**src/rtl/elevator_pkg.sv**
```systemverilog
// Shared types and default sizing for the elevator scan controller.
package elevator_pkg;

    typedef enum logic [1:0] {
        StIdle,
        StMoving,
        StDoorOpen
    } state_e;

    localparam int unsigned DefNumFloors    = 8;
    localparam int unsigned DefTravelCycles = 10;
    localparam int unsigned DefDoorCycles   = 20;

endpackage

```
**src/rtl/elev_timer.sv**
```systemverilog
// Loadable down-counter that holds at zero; holds its value when neither loaded nor decremented.
module elev_timer #(
    parameter int unsigned Width = 8
) (
    input  logic             clk,
    input  logic             rst,
    input  logic             load,
    input  logic             dec,
    input  logic [Width-1:0] load_val,
    output logic             zero
);

    logic [Width-1:0] count_q;

    always_ff @(posedge clk) begin
        if (rst) begin
            count_q <= '0;
        end else if (load) begin
            count_q <= load_val;
        end else if (dec && (count_q != '0)) begin
            count_q <= count_q - 1'b1;
        end
    end

    assign zero = (count_q == '0);

endmodule

```
**src/rtl/elevator_scan_ctrl.sv**
```systemverilog
// Single-car SCAN elevator controller: latches hall/cabin calls, sweeps in one direction
// while requests remain ahead, and dwells with the door open at each requested floor.
module elevator_scan_ctrl
    import elevator_pkg::*;
#(
    parameter int unsigned NUM_FLOORS    = DefNumFloors,
    parameter int unsigned FLOOR_W       = $clog2(NUM_FLOORS),
    parameter int unsigned TRAVEL_CYCLES = DefTravelCycles,
    parameter int unsigned DOOR_CYCLES   = DefDoorCycles
) (
    input  logic                  clk,
    input  logic                  rst,
    input  logic [NUM_FLOORS-1:0] move_up_call,
    input  logic [NUM_FLOORS-1:0] move_down_call,
    input  logic [NUM_FLOORS-1:0] req_floor,
    input  logic                  open_door,
    input  logic                  close_door,
    input  logic                  over_weight,
    output logic                  door_state,
    output logic                  over_weight_alert,
    output logic [FLOOR_W-1:0]    q,
    output logic                  dir_up,
    output logic                  moving,
    output logic [NUM_FLOORS-1:0] pending
);

    localparam int unsigned MaxCycles = (TRAVEL_CYCLES > DOOR_CYCLES) ? TRAVEL_CYCLES
                                                                      : DOOR_CYCLES;
    localparam int unsigned TimerW = $clog2(MaxCycles + 1);
    // Timers load N-1 so that zero is seen on the Nth cycle of the interval.
    localparam logic [TimerW-1:0] TravelLast = TimerW'(TRAVEL_CYCLES - 1);
    localparam logic [TimerW-1:0] DoorLast   = TimerW'(DOOR_CYCLES - 1);

    state_e                state_q, state_d;
    logic [FLOOR_W-1:0]    q_q, q_d, q_step;
    logic                  dir_up_q, dir_up_d;
    logic [NUM_FLOORS-1:0] pending_q, pending_d, clear_mask;
    logic                  door_state_q, moving_q, alert_q;

    logic                  travel_load, travel_dec, travel_zero;
    logic                  door_load, door_dec, door_zero;
    logic [TimerW-1:0]     door_val;
    logic                  any_above, any_below, beyond_step, at_limit;

    elev_timer #(
        .Width (TimerW)
    ) u_travel_timer (
        .clk      (clk),
        .rst      (rst),
        .load     (travel_load),
        .dec      (travel_dec),
        .load_val (TravelLast),
        .zero     (travel_zero)
    );

    elev_timer #(
        .Width (TimerW)
    ) u_door_timer (
        .clk      (clk),
        .rst      (rst),
        .load     (door_load),
        .dec      (door_dec),
        .load_val (door_val),
        .zero     (door_zero)
    );

    assign q_step   = dir_up_q ? (q_q + 1'b1) : (q_q - 1'b1);
    assign at_limit = dir_up_q ? (q_q == FLOOR_W'(NUM_FLOORS - 1)) : (q_q == '0);

    always_comb begin
        any_above   = 1'b0;
        any_below   = 1'b0;
        beyond_step = 1'b0;
        for (int i = 0; i < NUM_FLOORS; i++) begin
            if (pending_q[i]) begin
                if (i > int'(q_q)) any_above = 1'b1;
                if (i < int'(q_q)) any_below = 1'b1;
                if (dir_up_q ? (i > int'(q_step)) : (i < int'(q_step))) beyond_step = 1'b1;
            end
        end
    end

    always_comb begin
        state_d     = state_q;
        q_d         = q_q;
        dir_up_d    = dir_up_q;
        travel_load = 1'b0;
        travel_dec  = 1'b0;
        door_load   = 1'b0;
        door_dec    = 1'b0;
        door_val    = DoorLast;
        clear_mask  = '0;
        unique case (state_q)
            StIdle: begin
                if (pending_q[q_q] || open_door) begin
                    state_d   = StDoorOpen;
                    door_load = 1'b1;
                end else if (!over_weight) begin
                    if (any_above && (dir_up_q || !any_below)) begin
                        dir_up_d    = 1'b1;
                        state_d     = StMoving;
                        travel_load = 1'b1;
                    end else if (any_below) begin
                        dir_up_d    = 1'b0;
                        state_d     = StMoving;
                        travel_load = 1'b1;
                    end
                end
            end
            StMoving: begin
                if (!travel_zero) begin
                    travel_dec = 1'b1;
                end else begin
                    travel_load = 1'b1;
                    if (at_limit) begin
                        state_d = StIdle;
                    end else begin
                        q_d = q_step;
                        if (pending_q[q_step]) begin
                            state_d   = StDoorOpen;
                            door_load = 1'b1;
                        end else if (!beyond_step) begin
                            state_d = StIdle;
                        end
                    end
                end
            end
            StDoorOpen: begin
                clear_mask[q_q] = 1'b1;
                // Overload and open button both restart a full dwell.
                if (over_weight || open_door) begin
                    door_load = 1'b1;
                end else if (door_zero) begin
                    state_d = StIdle;
                end else if (close_door) begin
                    door_load = 1'b1;
                    door_val  = '0;
                end else begin
                    door_dec = 1'b1;
                end
            end
            default: state_d = StIdle;
        endcase
        pending_d = (pending_q | move_up_call | move_down_call | req_floor) & ~clear_mask;
    end

    always_ff @(posedge clk) begin
        if (rst) begin
            state_q      <= StIdle;
            q_q          <= '0;
            dir_up_q     <= 1'b1;
            pending_q    <= '0;
            door_state_q <= 1'b0;
            moving_q     <= 1'b0;
            alert_q      <= 1'b0;
        end else begin
            state_q      <= state_d;
            q_q          <= q_d;
            dir_up_q     <= dir_up_d;
            pending_q    <= pending_d;
            door_state_q <= (state_d == StDoorOpen);
            moving_q     <= (state_d == StMoving);
            alert_q      <= over_weight && (state_d != StMoving);
        end
    end

    assign door_state        = door_state_q;
    assign over_weight_alert = alert_q;
    assign q                 = q_q;
    assign dir_up            = dir_up_q;
    assign moving            = moving_q;
    assign pending           = pending_q;

endmodule

```
**config.mk**
```make
export PLATFORM = asap7
export DESIGN_NAME = elevator_scan_ctrl
export DESIGN_NICKNAME = d
export VERILOG_FILES = /design/src/rtl/elevator_pkg.sv /design/src/rtl/elev_timer.sv /design/src/rtl/elevator_scan_ctrl.sv
export SDC_FILE = /design/constraint.sdc
export NUM_CORES = 1
export LEC_CHECK = 0
export BUFFER_PORTS_ARGS = -buffer_cell BUFx2_ASAP7_75t_R
export CAP_MARGIN = 20
export CORE_UTILIZATION = 31
export CORNER = TC
export CTS_BUF_LIST = BUFx4_ASAP7_75t_R BUFx8_ASAP7_75t_R
export CTS_CLUSTER_SIZE = 8
export DETAILED_ROUTE_END_ITERATION = 8
export PLACE_DENSITY = 0.55
export SYNTH_ARGS = -nofsm -noshare
export SYNTH_HDL_FRONTEND = slang
export SYNTH_SLANG_ARGS = --single-unit
```
**constraint.sdc**
```tcl
# times in ps, capacitances in fF
create_clock -name clk -period 280 [get_ports clk]
set_input_delay 56 -clock clk [delete_from_list [all_inputs] [get_ports clk]]
set_output_delay 56 -clock clk [all_outputs]
set_load 2 [all_outputs]
```
==> results.md, run 1 <==
- Reg-to-Reg Start: q[1]
- Clk slew on worst S/H paths: 27 ps
- Avg Vias per Cell: 6.28
- Area of the core: 90.3 um^2
- Relative max-transition margin: about 63%
- Starting DRT DRC Count: 87
- Status: finished with violations
- Depth of the most critical reg-to-reg path: 9
- Clock sink total: 25
- Post-synthesis cell count: 235
- Portion of synthesized cell area occupied by the leading cell type: about a quarter
- HPWL after DPL: ~560 um
- Arrival @ worst endpoint: between 300 and 400 ps
- Achievable frequency: approximately 3300 MHz
- Routed wirelength normalized by instance count: 1.84 um
- Uppermost signal routing layer after detailed routing: M5
- Dominant delay contributor by cell family on the critical path: simple AND/OR/NAND/NOR gates
- Maximum capacitance violations: 0
- Static Leakage: 40.4 nW
- Antenna fix cells: 0
- Crit Path Category: reg -> reg
- Remaining antenna violation count after routing: 0
- Via count of the first global-routing pass: between 2,000 and 2,500
- Min Clock Period, post-route: between 200 and 300 ps
- Layout filler cell count: just under 500
- Endpoint of the worst-slack reg-to-reg timing path: u_door_timer.count_q[4]
- CP bufs+invs: 2
- Crit path required time: 321 ps
- Hold endpoint: over_weight_alert
- Setup slack of the most critical reg-to-reg path: -20 ps
- Number of standard-cell rows in the floorplan: 35
- Hold Path Class: in -> reg
- Global route overflow: 0
- Final worst clock skew: between 2 and 3 ps
- CTS tree: done
- Number of levels in the clock H-tree: 1
- Launch point of the worst hold path: over_weight
- Total DRC errors in the routed layout: 0
- Max Transition Viols Final: 0
- Total negative slack for setup checks: -122 ps
- Number of buffers added to fix hold violations after cts: 0
- TritonCTS buffer count: 3
- Ratio of cells with drive above 1 in the final layout: between 50% and 60%
- Post-synthesis cell area: roughly 29 um^2
- Critical path launch point type: register
- Maximum VDD drop: 0.00218 V
- Leading post-synthesis cells by cell area: DFFHQNx1_ASAP7_75t_R, OA21x2_ASAP7_75t_R, AO21x1_ASAP7_75t_R
- Unique masters post-synth: 39
- Sequence of cells on the critical path: BUFx6f, BUFx6f, NAND2x2, OR3x1, AND4x1, AOI21x1, OA21x2, OR3x1, AOI221x1
- Launching element of the worst setup path: q[1]
- Synth warnings: 1
- Failing checks: negative setup slack
- Number of register bits inferred by synthesis: 25
- Slowest cell on the critical path: DFFHQNx1_ASAP7_75t_R
- Total die area: about 130 um^2
- Ratio of total power to cell area: 7370 mW/mm^2
- Clock root buffer master: BUFx4_ASAP7_75t_R
- Cell area after placement: 36.6 um^2
- Combined global-route utilization of all metal layers: about 6.5%
- Syn Nets: 264
- Setup violations, final: 9
- Final GP Congestion: between 0.5 and 0.6
- Sequential-to-total area share from yosys stat: between 20 and 30%
- Worst-Margin Slew: ~120 ps
- Total non-filler cell area in the finished layout: about 38 um^2
- Mean instance size in the synthesized netlist: about 0.12 um^2
- M4 wire len: 53 um
- Layout overhead on the synthesized area: 33.0%
- I/O Buffers: 43
- Net count of the finished layout: 352
- Wire length of the first global-routing pass: around 1200 um
- Die span in x: ~12 um
- Pin count of the biggest net entering global routing: 18
- Cell count of the worst hold path: 2
- Number of detailed-routing iterations run before antenna repair: 2
- Vias after detailed routing: about 2,500
- Final Hold Vio Count: 0
- M3 routed wirelength: roughly 340 um
- M2 wire length: about 300 um
- Number of buffers between clock root and the deepest sink: 2
- Die outline height: 11.6 um
- Initial core utilization: a little under a third
- Unrepaired setup endpoints after global routing: yes
- Peak per-stage delay on the critical path: about 67 ps
- Least setup slack across all paths after layout: -19.6 ps
- Endpoint kind of the worst setup timing path: register
- Cell type with the highest aggregate area in the netlist: DFFHQNx1_ASAP7_75t_R
- Final wirelength: between 700 and 800 um
- Crit Path Max Fanout: 6
- Later-pin clock latency in the skew report: 55 ps
- I/O pin count: between 40 and 50
- Post-route clock period utilization: 107%
-- metrics by stage --
step / instances / hold WS, ps / setup WS (ps) / power (mW) / utilization, %
6_report: 392 / 17.5 / -19.6 / 0.281 / 42.2
5_1_grt: 392 / 15.2 / -28.2 / 0.291 / 42.2
4_1_cts: 387 / 16.3 / -14.0 / 0.281 / 41.6
3_5_place_dp: 379 / 57.7 / -17.8 / 0.222 / 40.5
3_3_place_gp: 379 / 56.2 / -12.6 / 0.223 / 40.5
2_1_floorplan: 235 / 54.0 / -0.199 / 0.192 / -
-- layout by cell type, fill, tap and decap left out, types with 10 or more instances in the layout --
cell	netlist	routed
AND3x1_ASAP7_75t_R	13	12
OR3x1_ASAP7_75t_R	10	10
OA21x2_ASAP7_75t_R	19	19
AO21x1_ASAP7_75t_R	19	19
OA211x2_ASAP7_75t_R	12	12
BUFx3_ASAP7_75t_R	5	45
INVx1_ASAP7_75t_R	19	19
NAND2x1_ASAP7_75t_R	15	15
DFFHQNx1_ASAP7_75t_R	25	25
AND2x2_ASAP7_75t_R	12	11
OR4x1_ASAP7_75t_R	11	11
BUFx2_ASAP7_75t_R	4	43
-- area by class of cell --
type / count / area, um^2 / share of cell area, %
well taps: 70 / 2.04 / 5.35
repair buffers: 96 / 8.24 / 21.6
flip-flops and latches: 25 / 7.29 / 19.1
clock buffers: 4 / 0.408 / 1.07
multi-input cells: 173 / 19.0 / 49.9
inverters: 24 / 1.14 / 2.98
-- synthesized netlist by cell type --
cell type,count
XOR2x1_ASAP7_75t_R,1
AOI21x1_ASAP7_75t_R,6
OAI21x1_ASAP7_75t_R,3
XNOR2x1_ASAP7_75t_R,2
AOI211x1_ASAP7_75t_R,5
BUFx3_ASAP7_75t_R,5
XOR2x2_ASAP7_75t_R,2
BUFx2_ASAP7_75t_R,4
AO221x1_ASAP7_75t_R,3
AND3x4_ASAP7_75t_R,1
NAND2x1_ASAP7_75t_R,15
NAND2x2_ASAP7_75t_R,1
OA33x2_ASAP7_75t_R,1
AO21x1_ASAP7_75t_R,19
MAJx2_ASAP7_75t_R,1
INVx1_ASAP7_75t_R,19
AND4x1_ASAP7_75t_R,4
NOR2x1_ASAP7_75t_R,9
INVx3_ASAP7_75t_R,1
OA22x2_ASAP7_75t_R,1
INVx2_ASAP7_75t_R,4
BUFx6f_ASAP7_75t_R,3
OR3x1_ASAP7_75t_R,10
OA211x2_ASAP7_75t_R,12
NOR3x1_ASAP7_75t_R,4
OR4x1_ASAP7_75t_R,11
XNOR2x2_ASAP7_75t_R,4
AND2x2_ASAP7_75t_R,12
AO22x1_ASAP7_75t_R,1
OAI22x1_ASAP7_75t_R,2
AND3x1_ASAP7_75t_R,13
AOI221x1_ASAP7_75t_R,2
AO32x1_ASAP7_75t_R,1
OA31x2_ASAP7_75t_R,1
OA21x2_ASAP7_75t_R,19
BUFx12f_ASAP7_75t_R,1
DFFHQNx1_ASAP7_75t_R,25
OR2x2_ASAP7_75t_R,6
OR2x6_ASAP7_75t_R,1
-- state kept, by name, summed over array words and instances (netlist names) --
signal                  flops
pending                     8
dir_up                      1
u_door_timer.count_q        5
over_weight_alert           1
q                           3
u_travel_timer.count_q      5
state_q                     2
-- worst max-delay path by stage --
| stage | cells past startpoint | endpoint |
|---|---|---|
| 6_report | 9 | u_door_timer.count_q[4] |
| 5_1_grt | 9 | u_door_timer.count_q[4] |
| 2_1_floorplan | 8 | u_door_timer.count_q[1] |
| 3_5_place_dp | 8 | u_door_timer.count_q[1] |
| 3_3_place_gp | 9 | u_door_timer.count_q[1] |
| 4_1_cts | 9 | u_door_timer.count_q[4] |
-- where the power goes --
part	total, mW	switching [mW]	internal, mW
Combinational	0.100	0.0458	0.0546
Clock	0.0595	0.0336	0.0259
Sequential	0.121	0.00741	0.114
-- logic make-up after synthesis --
| logic type | share of synthesized area, % |
|---|---|
| buffers and inverters | 8.95 |
| flip-flops | 25.4 |
| adder cells (fa/ha/maj) | 0.458 |
| AO/OA/AOI/OAI | 30.8 |
| XOR/XNOR | 5.19 |
| AND/OR/NAND/NOR | 29.2 |
-- layer usage --
metal / global-route usage [%] / vias to the layer above
M1: - / 1007
M2: 14.9 / 1330
M3: 12.8 / 103
M4: 2.31 / 21
M5: 1.65 / 0
M6: 0 / 0
M7: 0 / -
-- timing repair --
action                     4_1_cts  5_1_grt
resized for setup                2        4
hold endpoints to repair         0        0
gates cloned                     0        1
setup buffers                    4        5
setup endpoints to repair        9       13
pin swaps                        0       15
Note: power is estimated with default switching activity, not from simulation.
==> inputs of run 2 (changes only) <==
ABC_AREA = 1   (was default)
==> run 2 against run 1 <==
The run still ends with negative setup slack unresolved. Final cell count is 18% higher. Synthesized cell count is 20% higher. Combinational power grew to 3.0 times the previous value. Utilization is 0.46 points higher. Sequential share of layout area is 2.4 points lower. Clock power is 5.4% lower. Critical path depth is 1 higher.
==> results.md, run 2 <==
- Number of buffers added to fix hold violations after cts: 0 (unchanged)
- Relative max-transition margin: 71.5% (+8.1 points)
- Remaining antenna violation count after routing: 0 (unchanged)
- Worst-Margin Slew: 91.1 ps (-26.0 ps)
- Routed wirelength normalized by instance count: 1.61 um (-13%)
- Portion of synthesized cell area occupied by the leading cell type: 22.4% (-3.0 points)
- Final wirelength: 742 um (+2.8%)
- Most frequent cell after synthesis: INVx1_ASAP7_75t_R
- Most frequent cells in the layout: BUFx3_ASAP7_75t_R, BUFx2_ASAP7_75t_R, INVx1_ASAP7_75t_R, NAND2x1_ASAP7_75t_R, AOI21x1_ASAP7_75t_R
- Synth warnings: 1 (unchanged)
- Post-synthesis cell area: 32.5 um^2 (+13%)
- Maximum VDD drop: 0.00328 V (+51%)
- Mean instance size in the synthesized netlist: 0.116 um^2 (-5.1%)
- Antenna fix cells: 0 (unchanged)
- Die outline height: 12.2 um (+5.4%)
- Syn Nets: 310 (+17%)
- Most frequent standard cell in the layout excluding fill and tap cells: BUFx3_ASAP7_75t_R
- TritonCTS buffer count: 3 (unchanged)
- I/O pin count: 44 (unchanged)
- Reg-to-Reg Start: q[0]
- Status: finished with violations
- Arrival @ worst endpoint: 351 ps (+10 ps)
- Clock sink total: 25 (unchanged)
- Unrepaired setup endpoints after global routing: yes
- Cell type with the highest aggregate area in the netlist: DFFHQNx1_ASAP7_75t_R
- Fraction of synthesis flops using an asynchronous set or reset pin: 0% (unchanged)
- Later-pin clock latency in the skew report: 56 ps (about the same)
- Area of the core: 102 um^2 (+13%)
- Sequential-to-total area share from yosys stat: 22.4% (-3.0 points)
- Most congested layer reported by global routing: M2
- Total DRC errors in the routed layout: 0 (unchanged)
- Die span in x: 12.2 um (+5.4%)
- Net count of the finished layout: 417 (+18%)
- Grt M2 use: 14.9% (+0.034 points)
- Crit Path Category: reg -> reg
- Vias after detailed routing: 2,706 (+10%)
- Final GP Congestion: 0.575 (+1.7%)
- Number of detailed-routing iterations run before antenna repair: 3 (+1)
- Global route overflow: 0 (unchanged)
- Number of buffers between clock root and the deepest sink: 2 (unchanged)
- Pwr Total: 0.493 mW (+75%)
- Ratio of total power to cell area: 11,300 mW/mm^2 (+54%)
- Critical path launch point type: register
- CTS tree: done
- Achievable frequency: 3230 MHz (-3.4%)
- Combined global-route utilization of all metal layers: 6.25% (-0.25 points)
- Least setup slack across all paths after layout: -30.0 ps (-10.5 ps)
- I/O Buffers: 43 (unchanged)
- Launching element of the worst setup path: q[0]
- Pin count of the biggest net entering global routing: 15 (-3)
- Flip-flop count of the largest register, all copies and words added: 8 (unchanged)
- Clock root buffer master: BUFx4_ASAP7_75t_R
- Setup violations, final: 15 (+6)
- Post-route clock period utilization: 111% (+3.7 points)
- Post-layout utilization of the core: 42.7% (+0.46 points)
- Crit path required time: 321 ps (about the same)
- Failing checks: negative setup slack
- Max Transition Viols Final: 0 (unchanged)
- Via count of the first global-routing pass: 2,752 (+15%)
- Top flip-flop cell by instance count after synthesis: DFFHQNx1_ASAP7_75t_R
- Leading post-synthesis cells by cell area: DFFHQNx1_ASAP7_75t_R, AOI21x1_ASAP7_75t_R, NAND2x1_ASAP7_75t_R
- Avg Vias per Cell: 5.87 (-6.5%)
- M4 global-route usage: 1.31% (-1.0 points)
- Area occupied by multi-input gates: 21.9 um^2 (+15%)
- Final Hold Vio Count: 0 (unchanged)
- Number of register bits inferred by synthesis: 25 (unchanged)
- Maximum capacitance violations: 0 (unchanged)
- Min Clock Period, post-route: 310 ps (+10.5 ps)
- Hold Path Class: in -> reg
- Number of standard-cell rows in the floorplan: 37 (+5.7%)
- Endpoint kind of the worst setup timing path: register
- Initial core utilization: 31.9% (+0.17 points)
- Layout overhead on the synthesized area: 33.7%
- Unique masters post-synth: 32 (-18%)
- Wire length of the first global-routing pass: 1220 um (+6.2%)
- Ratio of cells with drive above 1 in the final layout: 41.3% (-11 points)
- Clk slew on worst S/H paths: 29 ps (+2 ps)
- Final non-filler cell total: 461 (+18%)
- Synth top cells by count: INVx1_ASAP7_75t_R, NAND2x1_ASAP7_75t_R, AOI21x1_ASAP7_75t_R
- Crit Path Max Fanout: 9 (+3)
- Static Leakage: 43.0 nW (+6.6%)
- Post-synthesis cell count: 281 (+20%)
- M3 demand-to-capacity share in global routing: 12.3% (-0.42 points)
- Final worst clock skew: 3.60 ps (+0.850 ps)
- Total die area: 150 um^2 (+11%)
- Number of levels in the clock H-tree: 1 (unchanged)
- Starting DRT DRC Count: 35 (-60%)
- HPWL after DPL: 640 um (+14%)
- Launch point of the worst hold path: over_weight
- Layout filler cell count: 539 (+12%)
- Area taken by flip-flops and latches: 7.29 um^2 (unchanged)
- Total instance count after detailed placement: 453 (+20%)
## run 2: cell type report
class | count | area share (%)
sequential | 25 | 16.8
tap | 74 | 4.96
clock inverter | 1 | 0.134
multi-input combinational | 204 | 50.4
timing repair buffer | 111 | 22.1
inverter | 43 | 4.99
clock buffer | 3 | 0.704
## run 2: final timing paths
kind / slack, ps / depth (start not counted) / end
max: -30 / 10 / dir_up
min reg2reg: 74 / 2 / u_travel_timer.count_q[1]
max reg2reg: -30 / 10 / dir_up
min: 27 / 3 / over_weight_alert
## run 2: worst max-delay path, stage by stage (launching register included)
cell                  delay [ps]
DFFHQNx1_ASAP7_75t_R          65
BUFx6f_ASAP7_75t_R            29
NOR2x1_ASAP7_75t_R            23
BUFx3_ASAP7_75t_R             24
NOR2x1_ASAP7_75t_R            18
AO21x1_ASAP7_75t_R            29
NAND3x1_ASAP7_75t_R           24
NOR2x1_ASAP7_75t_R            26
NOR2x1_ASAP7_75t_R            24
NAND2x1_ASAP7_75t_R           14
NAND3x1_ASAP7_75t_R           15
## run 2: power breakdown
part / switching [mW] / internal [mW]
logic: 0.160 / 0.136
clock network: 0.0357 / 0.0206
registers: 0.0125 / 0.128
total: 0.209 / 0.284
## run 2: stage by stage
step | setup TNS (ps) | hold WS, ps | cell area (um^2) | setup WS (ps)
after global routing | -476 | 27.6 | 43.5 | -39.1
final | -357 | 27.1 | 43.5 | -30.0
after floorplan | -205 | 65.9 | 32.5 | -27.4
after detailed placement | -325 | 74.7 | 42.7 | -30.1
after global placement | -324 | 73.7 | 42.7 | -27.6
after CTS | -322 | 27.3 | 43.1 | -28.6
## run 2: repair_timing
| action | 4_1_cts | 5_1_grt |
|---|---|---|
| setup buffers | 0 | 4 |
| pin swaps | 11 | 11 |
| resized for setup | 2 | 2 |
| setup endpoints to repair | 16 | 17 |
## run 2: logic make-up (layout without fill, tap and decap cells)
group | count (synthesis) | count (layout) | share of synthesized area [%]
DFF | 25 | 25 | 22.4
xor gates and xnor gates | 5 | 5 | 2.46
buffers and inverters | 52 | 158 | 10.4
AOI/OAI and AO/OA | 83 | 83 | 29.3
and+or+nand+nor | 116 | 116 | 35.4
## run 2: metal layers
layer	wire length, um	share of wire [%]	vias up
M7	0	0	-
M6	0	0	0
M5	24	3.2	0
M4	42	5.7	29
M3	354	48	99
M2	320	43	1430
M1	-	-	1148
==> inputs of run 3 (changes only) <==
ABC_AREA = default   (was 1)
GPL_ROUTABILITY_DRIVEN = 0   (was default)
MAX_ROUTING_LAYER = M5   (was default)
==> run 3 against run 2 <==
The flow still finishes with violations (negative setup slack). Register-to-register slack better by 14 ps. Worst setup slack better by 14 ps. Global-route usage is 2.3 points higher. Sequential power is 14% lower. Via count is 7.7% lower. First-iteration DRC count is 77% higher. Largest cell class unchanged. Design area is 11% lower. Sequential share of layout area is 2.1 points higher. Largest power group is now registers. Utilization is 0.19 points higher. Non-clock buffer count is 13 lower. Critical path depth is 2 lower.
==> results.md, run 3 (synthesized netlist as in run 1, its figures left out) <==
- Slowest cell on the critical path: DFFHQNx2_ASAP7_75t_R
- Most frequent standard cell in the layout excluding fill and tap cells: BUFx2_ASAP7_75t_R
- Status: finished with violations
- Wire length of the first global-routing pass: 1160 um (-4.9%)
- Unrepaired setup endpoints after global routing: yes
- Ratio of total power to cell area: 7240 mW/mm^2 (-36%)
- Setup slack of the most critical reg-to-reg path: -16 ps (+14 ps)
- Setup violations, final: 12 (-3)
- Cell count of the worst hold path: 2 (-1)
- Layout overhead on the synthesized area: 35.0%
- Worst-Margin Slew: 119 ps (+28.1 ps)
- Routed wirelength normalized by instance count: 1.82 um (+13%)
- Later-pin clock latency in the skew report: 56 ps (about the same)
- Die outline height: 11.6 um (-5.1%)
- TritonCTS buffer count: 3 (unchanged)
- Total instance count after detailed placement: 378 (-17%)
- Crit Path Category: reg -> reg
- Total die area: 135 um^2 (-10%)
- Relative max-transition margin: 62.8% (-8.8 points)
- Hold Path Class: in -> reg
- Area occupied by multi-input gates: 19.2 um^2 (-13%)
- Maximum capacitance violations: 0 (unchanged)
- Number of buffers between clock root and the deepest sink: 2 (unchanged)
- Maximum VDD drop: 0.00215 V (-35%)
- Internal power summed over all cells: 0.190 mW (-33%)
- I/O Buffers: 43 (unchanged)
- Achievable frequency: 3370 MHz (+4.6%)
- Crit Path Max Fanout: 7 (-2)
- Final non-filler cell total: 394 (-15%)
- Combined global-route utilization of all metal layers: 8.58% (+2.3 points)
- Reg-to-Reg Start: dir_up
- Sequence of cells on the critical path: BUFx6f, BUFx6f, OR4x1, AND4x1, AOI21x1, OA21x2, NOR2x1, OA211x2
- Number of detailed-routing iterations run before antenna repair: 3 (unchanged)
- Area taken by flip-flops and latches: 7.30 um^2 (+0.20%)
- Arrival @ worst endpoint: 350 ps (about the same)
- Share of total power in combinational logic: 36.1% (-24 points)
- Avg Vias per Cell: 6.34 (+8.0%)
- Remaining antenna violation count after routing: 0 (unchanged)
- Starting DRT DRC Count: 62 (+77%)
- Min Clock Period, post-route: 296 ps (-13.6 ps)
- Net count of the finished layout: 354 (-15%)
- Hold endpoint: over_weight_alert
- Static Leakage: 41.7 nW (-3.0%)
- Initial core utilization: 31.8% (-0.17 points)
- Final worst clock skew: 3.31 ps (-0.297 ps)
- Total DRC errors in the routed layout: 0 (unchanged)
- Crit path required time: 333 ps (+12 ps)
- Switching power of the nets: 0.0905 mW (-57%)
- Endpoint kind of the worst setup timing path: register
- Die span in x: 11.6 um (-5.1%)
- Most frequent cells in the layout: BUFx2_ASAP7_75t_R, BUFx3_ASAP7_75t_R, DFFHQNx1_ASAP7_75t_R
- Via count of the first global-routing pass: 2,436 (-11%)
- Antenna fix cells: 0 (unchanged)
- Endpoint of the worst-slack reg-to-reg timing path: u_door_timer.count_q[2]
- Number of levels in the clock H-tree: 1 (unchanged)
- Peak per-stage delay on the critical path: 79 ps (+14 ps)
- Post-layout utilization of the core: 42.9% (+0.19 points)
- Clock root buffer master: BUFx4_ASAP7_75t_R
- Global route overflow: 0 (unchanged)
- Clk slew on worst S/H paths: 30 ps (about the same)
- Layout filler cell count: 460 (-15%)
- Least setup slack across all paths after layout: -16.5 ps (+13.6 ps)
- Vias after detailed routing: 2,497 (-7.7%)
- Critical path launch point type: register
- Area of the core: 90.3 um^2 (-11%)
- Number of standard-cell rows in the floorplan: 35 (-5.4%)
- I/O pin count: 44 (unchanged)
- HPWL after DPL: 557 um (-13%)
- Launch point of the worst hold path: over_weight
- Max Transition Viols Final: 0 (unchanged)
- Most Frequent Cell on Critical Path: BUFx6f_ASAP7_75t_R
- Final wirelength: 716 um (-3.5%)
- Flip-flop count of the largest register, all copies and words added: 8 (unchanged)
- Pin count of the biggest net entering global routing: 18 (+3)
- Failing checks: negative setup slack
- Clock sink total: 25 (unchanged)
- Final Hold Vio Count: 0 (unchanged)
- Clock network power share: 20.7% (+9.3 points)
- Depth of the most critical reg-to-reg path: 8 (-2)
- Ratio of cells with drive above 1 in the final layout: 53.4% (+12 points)
- CTS tree: done
- Fraction of power consumed by sequential logic: 43.2% (+15 points)
- Post-route clock period utilization: 106% (-4.8 points)
- Net switching share of the total power: 32.3% (-10 points)
-- run 3: changes by cell type in the layout (fill, tap and decap cells not counted), sizes merged, moves of 4 or more --
cell	previous run	this run
AND2	8	12
INV	44	25
OA21	8	19
NAND2	36	16
NOR2	26	9
AO21	14	19
OR2	3	7
OA211	4	12
AOI21	26	6
BUF	114	101
OAI21	23	3
NAND3	9	0
-- run 3: area by class of cell --
class / instances / share of cell area (%)
tap: 70 / 5.27
timing repair buffer: 98 / 22.3
clock inverter: 1 / 0.226
multi-input combinational: 173 / 49.5
clock buffer: 3 / 0.791
inverter: 24 / 3.05
sequential: 25 / 18.9
-- run 3: power groups by stage --
stage	logic [mW]	registers, mW	clock network (mW)
6_report	0.101	0.121	0.0581
5_1_grt	0.106	0.122	0.0614
4_1_cts	0.100	0.121	0.0589
3_5_place_dp	0.0968	0.125	0
3_3_place_gp	0.0967	0.125	0
2_1_floorplan	0.0649	0.127	0
-- run 3: routing by layer --
metal / wire (um) / vias up / share of wire, % / global-route usage [%]
M4: 50 / 20 / 7.0 / 1.54
M2: 307 / 1347 / 43 / 15.6
M3: 339 / 120 / 47 / 13.4
M5: 18 / 0 / 2.5 / 1.32
M1: - / 1010 / - / -
M7: 0 / - / 0 / -
M6: 0 / 0 / 0 / -
-- run 3: timing repair --
item / 4_1_cts / 5_1_grt
pin swaps: 17 / 8
hold endpoints to repair: 0 / 0
hold buffers: 0 / 0
setup buffers: 8 / 4
gates resized for setup: 14 / 5
endpoints found under the setup margin: 9 / 14
gates cloned: 1 / 0
-- run 3: worst max path at each step --
stage,startpoint,to,slack (ps),cells after the start
floorplan,q[0],u_door_timer.count_q[1],-0.2,8
global placement,q[1],u_door_timer.count_q[1],-13,9
detailed placement,q[1],u_door_timer.count_q[1],-16,8
CTS,q[1],u_door_timer.count_q[1],-16,9
global route,q[0],u_door_timer.count_q[1],-21,8
finish,dir_up,u_door_timer.count_q[2],-16,8
-- run 3: through the flow --
| step | power (mW) | hold WS (ps) | instance area, um^2 | setup TNS (ps) | setup WS (ps) |
|---|---|---|---|---|---|
| after detailed placement | 0.222 | 57.7 | 36.5 | -84.9 | -16.5 |
| final | 0.280 | 14.7 | 38.7 | -98.7 | -16.5 |
| after floorplan | 0.192 | 54.0 | 28.7 | -0.397 | -0.199 |
| after CTS | 0.280 | 14.5 | 38.2 | -91.0 | -15.7 |
| after global routing | 0.289 | 14.1 | 38.7 | -165 | -20.6 |
| after global placement | 0.222 | 55.9 | 36.5 | -57.8 | -12.5 |
-- run 3: worst max-delay path, delay by kind of cell, from the launching register on --
| kind | cells | cell delay, ps |
|---|---|---|
| AOI/OAI and AO/OA | 3 | 89 |
| buffers and inverters | 2 | 53 |
| DFF | 1 | 79 |
| and+or+nand+nor | 3 | 70 |
